<file path="config.mk">
export PLATFORM = asap7
export DESIGN_NAME = multi_seven_seg
export DESIGN_NICKNAME = d
export VERILOG_FILES = /design/src/rtl/seven_seg_pkg.sv /design/src/rtl/seven_seg_decoder.sv /design/src/rtl/multi_seven_seg.sv
export SDC_FILE = /design/constraint.sdc
export NUM_CORES = 1
export LEC_CHECK = 0
export BUFFER_PORTS_ARGS = -buffer_cell BUFx2_ASAP7_75t_R
export CAP_MARGIN = 20
export CORE_MARGIN = 3
export CORE_UTILIZATION = 50
export CORNER = WC
export DETAILED_ROUTE_END_ITERATION = 8
export GPL_ROUTABILITY_DRIVEN = 0
export PLACE_DENSITY = 0.71
export SETUP_SLACK_MARGIN = 2.0
export SLEW_MARGIN = 25
export SYNTH_ARGS = -nofsm -noshare
export SYNTH_HDL_FRONTEND = slang
export SYNTH_HIERARCHICAL = 1
export SYNTH_MINIMUM_KEEP_SIZE = 0
export SYNTH_SLANG_ARGS = --single-unit
</file>
<file path="constraint.sdc">
# times in ps, capacitances in fF
create_clock -name clk -period 925 [get_ports clk]
set_input_delay 277.5 -clock clk [delete_from_list [all_inputs] [get_ports clk]]
set_output_delay 277.5 -clock clk [all_outputs]
set_load 5 [all_outputs]
</file>
<file path="src/rtl/seven_seg_pkg.sv">
// Shared constants for the multiplexed seven-segment driver: blank code,
// active-low hex glyph table ({g..a} order) and the digit-index width helper.
package seven_seg_pkg;

  localparam logic [6:0] SEG_BLANK = 7'h7F;

  localparam logic [6:0] SEG_TABLE [16] = '{
    7'h40, 7'h79, 7'h24, 7'h30, 7'h19, 7'h12, 7'h02, 7'h78,
    7'h00, 7'h10, 7'h08, 7'h03, 7'h46, 7'h21, 7'h06, 7'h0E
  };

  function automatic int idx_width(input int n);
    return (n < 2) ? 1 : $clog2(n);
  endfunction

endpackage

</file>
<file path="src/rtl/seven_seg_decoder.sv">
// Combinational hex-to-segment decoder; output is active low, {g..a}.
module seven_seg_decoder
  import seven_seg_pkg::*;
(
  input  logic [3:0] hex,
  output logic [6:0] seg
);

  assign seg = SEG_TABLE[hex];

endmodule

</file>
<file path="src/rtl/multi_seven_seg.sv">
// Time-multiplexed common-anode driver with frame shadowing, blank/blink and
// PWM brightness. Define LEADING_ZERO_SUPPRESS_EN to blank leading zero digits.
module multi_seven_seg
  import seven_seg_pkg::*;
#(
  parameter int NUM_DIGITS = 4,
  parameter int PRESCALE_W = 11,
  parameter int BLINK_W    = 24
) (
  input  logic                      clk,
  input  logic                      rst,
  input  logic [4*NUM_DIGITS-1:0]   val,
  input  logic [NUM_DIGITS-1:0]     dots,
  input  logic [NUM_DIGITS-1:0]     blank,
  input  logic [NUM_DIGITS-1:0]     blink,
  input  logic [3:0]                brightness,
  output logic [NUM_DIGITS-1:0]     an,
  output logic [6:0]                seg,
  output logic                      dp
);

  localparam int               IDX_W    = idx_width(NUM_DIGITS);
  localparam logic [IDX_W-1:0] LAST_IDX = IDX_W'(NUM_DIGITS - 1);

  logic [PRESCALE_W-1:0]   prescaler;
  logic [BLINK_W-1:0]      blink_cnt;
  logic [IDX_W-1:0]        idx;
  logic [4*NUM_DIGITS-1:0] sh_val;
  logic [NUM_DIGITS-1:0]   sh_dots;
  logic [NUM_DIGITS-1:0]   sh_blank;
  logic [NUM_DIGITS-1:0]   sh_blink;

  logic                    tick;
  logic                    frame_end;
  logic [3:0]              duty;
  logic                    pwm_en;
  logic                    ghost;
  logic                    blink_dark;
  logic [3:0]              cur_hex;
  logic                    cur_dot;
  logic                    cur_supp;
  logic [6:0]              cur_seg;
  logic [NUM_DIGITS-1:0]   suppress;
  logic                    digit_on;
  logic                    anode_on;

  assign tick       = (prescaler == '1);
  assign frame_end  = tick && (idx == LAST_IDX);
  assign duty       = prescaler[PRESCALE_W-1 -: 4];
  assign pwm_en     = (brightness == 4'hF) || (duty < brightness);
  // Dead time at the start of every slot lets segments settle between digits.
  assign ghost      = (duty == 4'h0) && (brightness != 4'hF);
  assign blink_dark = blink_cnt[BLINK_W-1] && sh_blink[idx];
  assign cur_hex    = sh_val[{idx, 2'b00} +: 4];
  assign cur_dot    = sh_dots[idx];
  assign cur_supp   = suppress[idx];

`ifdef LEADING_ZERO_SUPPRESS_EN
  logic leading;

  // NOTE: every variable written here gets a default first, so no latch is inferred.
  always_comb begin
    leading  = 1'b1;
    suppress = '0;
    for (int i = NUM_DIGITS - 1; i > 0; i--) begin
      if (sh_val[4*i +: 4] != 4'h0) leading = 1'b0;
      suppress[i] = leading;
    end
  end
`else
  assign suppress = '0;
`endif

  assign digit_on = pwm_en && !ghost && !sh_blank[idx] && !blink_dark;
  // A suppressed zero still drives its anode when only the decimal point is wanted.
  assign anode_on = digit_on && !(cur_supp && !cur_dot);

  seven_seg_decoder u_decoder (
    .hex (cur_hex),
    .seg (cur_seg)
  );

  // NOTE: sequential state uses non-blocking assignments so every register samples pre-edge values.
  always_ff @(posedge clk or posedge rst) begin
    if (rst) begin
      prescaler <= '0;
      blink_cnt <= '0;
      idx       <= '0;
      sh_val    <= '0;
      sh_dots   <= '0;
      sh_blank  <= '0;
      sh_blink  <= '0;
      an        <= '1;
      seg       <= SEG_BLANK;
      dp        <= 1'b1;
    end else begin
      prescaler <= prescaler + 1'b1;
      blink_cnt <= blink_cnt + 1'b1;

      if (tick) idx <= (idx == LAST_IDX) ? '0 : idx + 1'b1;

      if (frame_end) begin
        sh_val   <= val;
        sh_dots  <= dots;
        sh_blank <= blank;
        sh_blink <= blink;
      end

      if (anode_on) begin
        an  <= ~(NUM_DIGITS'(1) << idx);
        seg <= cur_supp ? SEG_BLANK : cur_seg;
        dp  <= ~cur_dot;
      end else begin
        an  <= '1;
        seg <= SEG_BLANK;
        dp  <= 1'b1;
      end
    end
  end

endmodule

</file>
==> flow_metrics.tcl, run 1 <==
set metrics [dict create \
    status "finished clean" \
    nets 501 \
    end_kind "flip-flop" \
    rsz0062_at_grt "false" \
    cts_buffers 9 \
    area_growth_pct 18.15 \
    cp_max_fo 22 \
    fmax_ghz 1.572 \
    power.density_mw_per_mm2 1514 \
    clock-sinks 77 \
    wl_per_cell_um 1.644 \
    ir_drop_mv 0.5175 \
    io_pins 46 \
    fin_skew_ps 10.03 \
    power_leakage_uw 0.7163 \
    dp_hpwl_um 693.7 \
    synth_flop_cell "DFFASRHQNx1" \
    drcViolationCount 0 \
    final_cell_mix "77 x DFFASRHQNx1, 77 x TIEHIx1, 57 x BUFx2" \
    cts_setup_buffers 0 \
    cap_violations 0 \
    cts_hold_buf 0 \
    hold_class "flip-flop to flip-flop" \
    vias 3234 \
    grt_start_max_net_pins 43 \
    grt_pass1_vias 3075 \
    core_um2 104.1 \
    grt_use_total_pct 4.209 \
    place_area_um2 63.31 \
    antenna_cells 0 \
    dieArea_um2 271.2 \
    cts.clk_slew.worst_paths_ps 56 \
    cp_common_cell "OR4x1" \
    slew_viol_final 0 \
    setup_viol 0 \
    start_util_pct 52.63 \
    worstSetupStartpointType "flip-flop" \
    design_area_um2 64.74 \
    ys_warn_count 33 \
    path_cells "OR4x1, OR4x1, OR5x1, BUFx3, BUFx12f, BUFx12, NAND2x1, OA21x2" \
    ctsHtreeMaxLevel 3 \
    cts_resized 0 \
    finalHoldViolCount 0 \
    slowest_stage "DFFASRHQNx1" \
    synth.yosys.seq_area_share_pct 53.27 \
    synth_area_leaders "DFFASRHQNx1 53%, XOR2x2 6.7%, NAND2x1 6.4%, OA21x2 5.2%, OR3x1 2.7%" \
    wl_um 896 \
    tns_ps 0 \
    port_buffers 45 \
    initialDrtViolationCount 82 \
    drive_above_1_share_pct 35.46 \
    die_h_um 16.47 \
    fin_crit_sh_pct 68.77 \
    cts_tree "built" \
    netlist_instances 341 \
    crit_required_ps 994 \
    row_count 37 \
    synth_cell_types 33 \
    worst_slew_margin_rel_pct 36.49 \
    fin_crit_ps 636.1 \
    cts_root_buf "BUFx2" \
    cpPeakStageDelay_ps 128 \
    cts.path.max_buffers 2 \
    worst_pin_slew_ps 203.2 \
    syn_area_per_cell_um2 0.1607 \
    synth_area_um2 54.79 \
    criticalPathCategory "flip-flop to flip-flop" \
    synth-seq-cells 77 \
    hold-worst-slack_ps 90.37 \
    clk_latency_ps 98 \
    viasPerCell 5.934 \
    synth_top_cell_area_share_pct 53.27 \
    async_flop_share_pct 100.0 \
    fillers 556 \
    gr-total-overflow 0 \
    postRouteAntennaNets 0 \
    die_w_um 16.47 \
    drt_first_pass_iters 3 \
    critPathArrivalTime_ps 705 \
    yosysTopAreaCell "DFFASRHQNx1" \
    grt_pass1_wl_mm 1.484 \
]
==> final timing paths <==
kind | from | to | slack [ps] | cells after the start
max in group asynchronous | rst | idx[1]$_DFFE_PP0P_ | 530 | 3
worst max-delay path | prescaler[0]$_DFF_PP0_ | sh_blank[0]$_DFFE_PP0P_ | 289 | 8
worst max register to register | prescaler[0]$_DFF_PP0_ | sh_blank[0]$_DFFE_PP0P_ | 289 | 8
worst min register to register | blink_cnt[0]$_DFF_PP0_ | blink_cnt[0]$_DFF_PP0_ | 90 | 0
min in group asynchronous | rst | prescaler[0]$_DFF_PP0_ | 220 | 2
worst min-delay path | blink_cnt[0]$_DFF_PP0_ | blink_cnt[0]$_DFF_PP0_ | 90 | 0
==> per-layer routing <==
| metal | GRT usage [%] | wire length [um] |
|---|---|---|
| M7 | 0 | 0 |
| M6 | 0 | 0 |
| M5 | 2.015 | 48 |
| M4 | 2.773 | 110 |
| M3 | 6.947 | 379 |
| M2 | 9.210 | 357 |
==> cells in the mapped netlist (2+ instances only) <==
library cell  number
NAND2x1           40
AND3x1             3
OR5x1              2
OA211x2            9
INVx1             31
XOR2x2            23
DFFASRHQNx1       77
AND2x2            15
AND4x1             4
BUFx3              3
NOR2x1             7
OR4x1             14
OA21x2            28
BUFx6f             3
BUFx2              8
OR3x1             17
XNOR2x2            5
OR2x2             12
AO21x1            15
OAI21x1           12
==> per-stage QoR <==
| stage | power, uW | setup slack [ps] | utilization [%] | instances |
|---|---|---|---|---|
| after CTS | 98.85 | 290.5 | 62.18 | 545 |
| after global routing | 102.3 | 270.2 | 62.18 | 545 |
| final | 97.99 | 288.9 | 62.18 | 545 |
| after detailed placement | 56.44 | 300.7 | 60.80 | 530 |
| after floorplan | 53.70 | 146.6 | - | 417 |
| after global placement | 56.39 | 305.1 | 60.13 | 526 |
==> critical path: cells and delay by family, from the launching register on <==
| kind | cells | cell delay (ps) |
|---|---|---|
| buffers and inverters | 3 | 158 |
| and+or+nand+nor | 4 | 278 |
| DFF | 1 | 128 |
| AOI/OAI and AO/OA | 1 | 35 |
==> area by class of cell <==
type / count / area [um^2] / share of cell area, %
tap: 74 / 2.158 / 3.333
clock inverter: 3 / 0.2187 / 0.3378
timing repair buffer: 53 / 4.287 / 6.622
multi-input combinational: 216 / 22.77 / 35.18
sequential: 77 / 29.19 / 45.09
clock buffer: 12 / 1.210 / 1.869
tie: 77 / 3.368 / 5.203
inverter: 33 / 1.531 / 2.365
==> where the power goes <==
group	switching [uW]	internal [uW]	leakage (uW)
Combinational	4.52	2.17	0.533
Clock	25.2	18.0	0.0225
Sequential	0.0485	47.3	0.161
Total	29.8	67.5	0.716
==> sequential cells by signal, summed over array words and instances (netlist names) <==
register and cells:
dp 1, prescaler 11, idx 2, sh_val 16
sh_dots 4, seg 7, sh_blink 4, sh_blank 4
blink_cnt 24, an 4
==> kinds of logic (layout without fill, tap and decap cells) <==
group	after synthesis	after routing	synth area share (%)
buffers and inverters	47	101	5.082
DFF	77	77	53.27
adders and majority gates	1	1	0.2395
other	1	77	0.07983
and+or+nand+nor	116	116	19.35
AOI/OAI and AO/OA	71	71	13.78
xor gates and xnor gates	28	28	8.196
(Power assumes the default switching activity.)
==> run 2, diff against run 1 <==
clock period = 640 ps   (was 925 ps; I/O delays follow)
==> flow_metrics.tcl, run 2 (synthesized netlist as in run 1, its figures left out) <==
set metrics [dict create \
    regMostFlops "blink_cnt" \
    crit_buf_inv 1 \
    vias 3372 \
    end_kind "flip-flop" \
    cts.clk_slew.worst_paths_ps 57 \
    wl_m3_um 391 \
    wl_m4_um 90 \
    row_count 37 \
    slew_viol_final 0 \
    wl_m2_um 346 \
    area_growth_pct 18.36 \
    cpPeakStageDelay_ps 130 \
    cp_common_cell "OR4x1" \
    cts_resized 0 \
    cts_hold_buf 0 \
    tns_ps 0 \
    power.density_mw_per_mm2 2256 \
    drive_above_1_share_pct 35.32 \
    worst_slew_margin_rel_pct 44.01 \
    grt_pass1_vias 3131 \
    gr-total-overflow 0 \
    cts_setup_buffers 0 \
    drcViolationCount 0 \
    p_total_uw 146.3 \
    fin_crit_sh_pct 92.45 \
    die_w_um 16.47 \
    path_cells "OR4x1, OR4x1, OR5x1, BUFx5, NAND2x1, OA21x2" \
    critPathArrivalTime_ps 664 \
    cts_root_buf "BUFx2" \
    worstSetupStartpointType "flip-flop" \
    ff2ff_path_depth 6 \
    initialDrtViolationCount 91 \
    reg_top3 "blink_cnt: 24 flops, sh_val: 16 flops, prescaler: 11 flops" \
    final_cell_mix "77 x DFFASRHQNx1, 77 x TIEHIx1, 56 x BUFx2" \
    rsz0062_at_grt "false" \
    finalHoldViolCount 0 \
    ctsHtreeMaxLevel 3 \
    port_buffers 45 \
    grt_start_max_net_pins 57 \
    ir_drop_mv 1.021 \
    path_depth 6 \
    viasPerCell 6.199 \
    fin_crit_ps 591.7 \
    drt_first_pass_iters 2 \
    worst_pin_slew_ps 179.2 \
    fin_skew_ps 9.547 \
    wl_um 891 \
    core_um2 104.1 \
    postLayoutCoreUtil_pct 62.29 \
    criticalPathCategory "flip-flop to flip-flop" \
    power_leakage_uw 0.7135 \
    slowest_stage "DFFASRHQNx1" \
    dp_hpwl_um 681.8 \
    cp_max_fo 56 \
    io_pins 46 \
    die_h_um 16.47 \
    dieArea_um2 271.2 \
    postRouteAntennaNets 0 \
    hold_depth 0 \
    start_util_pct 52.63 \
    crit_required_ps 713 \
    largest_register_ffs 24 \
    status "finished clean" \
    setup_viol 0 \
    wl_per_cell_um 1.638 \
    cts_tree "built" \
    grt_use_total_pct 4.129 \
    crit_family "simple AND/OR/NAND/NOR gates" \
    clk_latency_ps 99 \
    cap_violations 0 \
    antenna_cells 0 \
    clock-sinks 77 \
    nets 500 \
    fmax_ghz 1.690 \
    cts.path.max_buffers 2 \
    grt_pass1_wl_mm 1.459 \
    cts_buffers 9 \
    hold_class "flip-flop to flip-flop" \
]
## run 2: metrics by stage
step | area, um^2 | worst slack, ps | hold WS (ps) | instances
2_1_floorplan | 58.13 | 99.17 | 87.14 | 417
3_3_place_gp | 62.77 | 82.81 | 90.10 | 527
3_5_place_dp | 63.29 | 75.48 | 92.62 | 529
4_1_cts | 64.85 | 61.30 | 91.82 | 544
5_1_grt | 64.85 | 34.87 | 89.26 | 544
6_report | 64.85 | 48.33 | 91.71 | 544
## run 2: final cells by class
class	instances	area [um^2]
Timing Repair Buffer	52	4.272
Clock buffer	13	1.385
Tie cell	77	3.368
Clock inverter	2	0.1750
Fill cell	555	39.26
Tap cell	74	2.158
Inverter	33	1.531
Sequential cell	77	29.19
Multi-Input combinational cell	216	22.77
## run 2: metal layers
| layer | vias up | global-route usage [%] | part of all wire [%] |
|---|---|---|---|
| M7 | - | 0 | 0 |
| M4 | 32 | 2.189 | 10 |
| M6 | 0 | 0 | 0 |
| M2 | 1917 | 8.842 | 39 |
| M5 | 0 | 2.490 | 7.1 |
| M3 | 122 | 7.003 | 44 |
| M1 | 1301 | - | - |
## run 2: path summary, 6_finish.rpt
check	to	startpoint	slack, ps
worst min-delay path	blink_cnt[0]$_DFF_PP0_	blink_cnt[0]$_DFF_PP0_	92
min in group asynchronous	blink_cnt[9]$_DFF_PP0_	rst	97
worst min register to register	blink_cnt[0]$_DFF_PP0_	blink_cnt[0]$_DFF_PP0_	92
max in group asynchronous	dp$_DFF_PP1_	rst	396
worst max register to register	sh_blank[3]$_DFFE_PP0P_	prescaler[0]$_DFF_PP0_	48
worst max-delay path	sh_blank[3]$_DFFE_PP0P_	prescaler[0]$_DFF_PP0_	48
## run 2: power by group
| group | switching [uW] | total [uW] | leakage, uW | internal [uW] |
|---|---|---|---|---|
| logic | 6.66 | 11.0 | 0.527 | 3.79 |
| registers | 0.0686 | 68.7 | 0.161 | 68.4 |
| clock network | 36.8 | 66.7 | 0.0255 | 29.8 |
| total | 43.5 | 146 | 0.714 | 102 |
==> run 3, diff against run 2 <==
CORE_MARGIN = 1   (was 3)
SETUP_SLACK_MARGIN = not set   (was 2.0)
==> flow_metrics.tcl, run 3 (synthesized netlist as in run 1, its figures left out) <==
set metrics [dict create \
    grt_use_total_pct 6.803 \
    viasPerCell 6.158 \
    drcViolationCount 0 \
    cts_buffers 9 \
    end_kind "flip-flop" \
    final_cell_mix "77 x DFFASRHQNx1, 77 x TIEHIx1, 60 x BUFx2" \
    design_area_um2 64.76 \
    hold_class "flip-flop to flip-flop" \
    slew_viol_final 0 \
    port_buffers 45 \
    hold_depth 0 \
    worst_pin_slew_ps 137.9 \
    status "finished clean" \
    cts_setup_buffers 0 \
    crit_buf_inv 1 \
    rsz0062_at_grt "false" \
    cpPeakStageDelay_ps 128 \
    ir_drop_mv 0.9739 \
    antenna_cells 0 \
    drt_first_pass_iters 2 \
    slowest_stage "DFFASRHQNx1" \
    r2r-start "prescaler[0]$_DFF_PP0_" \
    cts_resized 0 \
    drive_above_1_share_pct 35.32 \
    wl_um 809 \
    fin_crit_sh_pct 88.42 \
    dp.cells 529 \
    min_to "prescaler[0]$_DFF_PP0_" \
    cts_tree "built" \
    grt_pass1_vias 3130 \
    register_area_um2 29.19 \
    clk_latency_ps 96 \
    largest_register_ffs 24 \
    wl_m4_um 71 \
    path_cells "OR4x1, OR4x1, OR5x1, BUFx6f, NAND2x1, OA21x2" \
    cts.path.max_buffers 2 \
    fmax_ghz 1.767 \
    cp_common_cell "OR4x1" \
    wl_m3_um 373 \
    die_w_um 12.47 \
    worstHoldStart "prescaler[0]$_DFF_PP0_" \
    initialDrtViolationCount 54 \
    vias 3362 \
    critPathArrivalTime_ps 633 \
    io_pins 46 \
    cts_root_buf "BUFx2" \
    fillers 565 \
    clock-sinks 77 \
    gr-total-overflow 0 \
    cap_violations 0 \
    ctsHtreeMaxLevel 3 \
    postRouteAntennaNets 0 \
    fin_skew_ps 9.494 \
    power_leakage_uw 0.7103 \
    multi_input_area_um2 22.77 \
    nets 500 \
    cts.clk_slew.worst_paths_ps 53 \
    fin_crit_ps 565.9 \
    criticalPathCategory "flip-flop to flip-flop" \
    core_um2 106.9 \
    row_count 38 \
    dp_hpwl_um 578.5 \
    reg2reg_slack_ps 74 \
    stdcell_count 546 \
    ff2ff_path_depth 6 \
    worst_slew_margin_rel_pct 56.91 \
    dieArea_um2 155.5 \
    power.density_mw_per_mm2 2209 \
    p_total_uw 143.0 \
    area_growth_pct 18.20 \
    reg_top3 "blink_cnt: 24 flops, sh_val: 16 flops, prescaler: 11 flops" \
    cts_hold_buf 0 \
    finalHoldViolCount 0 \
    cp_max_fo 56 \
    place_area_um2 62.84 \
    grt_pass1_wl_mm 1.356 \
    wl_per_cell_um 1.482 \
    tns_ps 0 \
    worstSetupStartpointType "flip-flop" \
    setup_viol 0 \
    regMostFlops "blink_cnt" \
    start_util_pct 51.24 \
    die_h_um 12.47 \
    wl_m2_um 335 \
    crit_required_ps 707 \
    r2r_end "sh_dots[0]$_DFFE_PP0P_" \
    grt_start_max_net_pins 57 \
    crit_family "simple AND/OR/NAND/NOR gates" \
]
[run 3: cell types whose count changed in the layout (fill, tap and decap cells not counted), sizes merged]
cell | previous run | this run
BUF | 65 | 67
INV | 35 | 33
[run 3: report_power, final]
group | leakage, uW | total (uW) | internal [uW] | switching, uW
logic | 0.526 | 11.0 | 3.72 | 6.72
clock network | 0.0231 | 63.4 | 28.9 | 34.5
registers | 0.161 | 68.7 | 68.4 | 0.0689
[run 3: final cells by class]
class | instances | area share, %
timing repair buffer | 52 | 6.529
sequential | 77 | 45.07
tap | 76 | 3.422
multi-input combinational | 216 | 35.16
tie | 77 | 5.200
clock buffer | 15 | 2.251
inverter | 33 | 2.364
[run 3: metrics by stage]
stage	hold WS (ps)	util (%)	setup slack (ps)
final	92.39	60.57	74.13
after detailed placement	92.38	58.77	88.21
after global placement	90.06	58.77	95.63
after CTS	91.39	60.13	77.48
after floorplan	87.14	-	99.17
after global routing	94.54	60.57	60.78
[run 3: worst max path at each step]
stage | start | slack [ps] | endpoint | depth (start not counted)
after global routing | prescaler[0]$_DFF_PP0_ | 61 | sh_val[15]$_DFFE_PP0P_ | 6
after global placement | prescaler[0]$_DFF_PP0_ | 96 | sh_val[11]$_DFFE_PP0P_ | 6
after detailed placement | prescaler[0]$_DFF_PP0_ | 88 | sh_val[11]$_DFFE_PP0P_ | 6
after floorplan | idx[0]$_DFFE_PP0P_ | 99 | seg[6]$_DFF_PP1_ | 10
after CTS | prescaler[0]$_DFF_PP0_ | 77 | sh_dots[3]$_DFFE_PP0P_ | 6
final | prescaler[0]$_DFF_PP0_ | 74 | sh_dots[0]$_DFFE_PP0P_ | 6
[run 3: routing by layer]
| metal | vias up | track usage (%) | share of wire (%) |
|---|---|---|---|
| M5 | 0 | 3.086 | 3.6 |
| M4 | 25 | 2.461 | 8.8 |
| M2 | 1869 | 15.88 | 41 |
| M6 | 0 | 0 | 0 |
| M3 | 167 | 12.46 | 46 |
| M7 | - | 0 | 0 |
| M1 | 1301 | - | - |
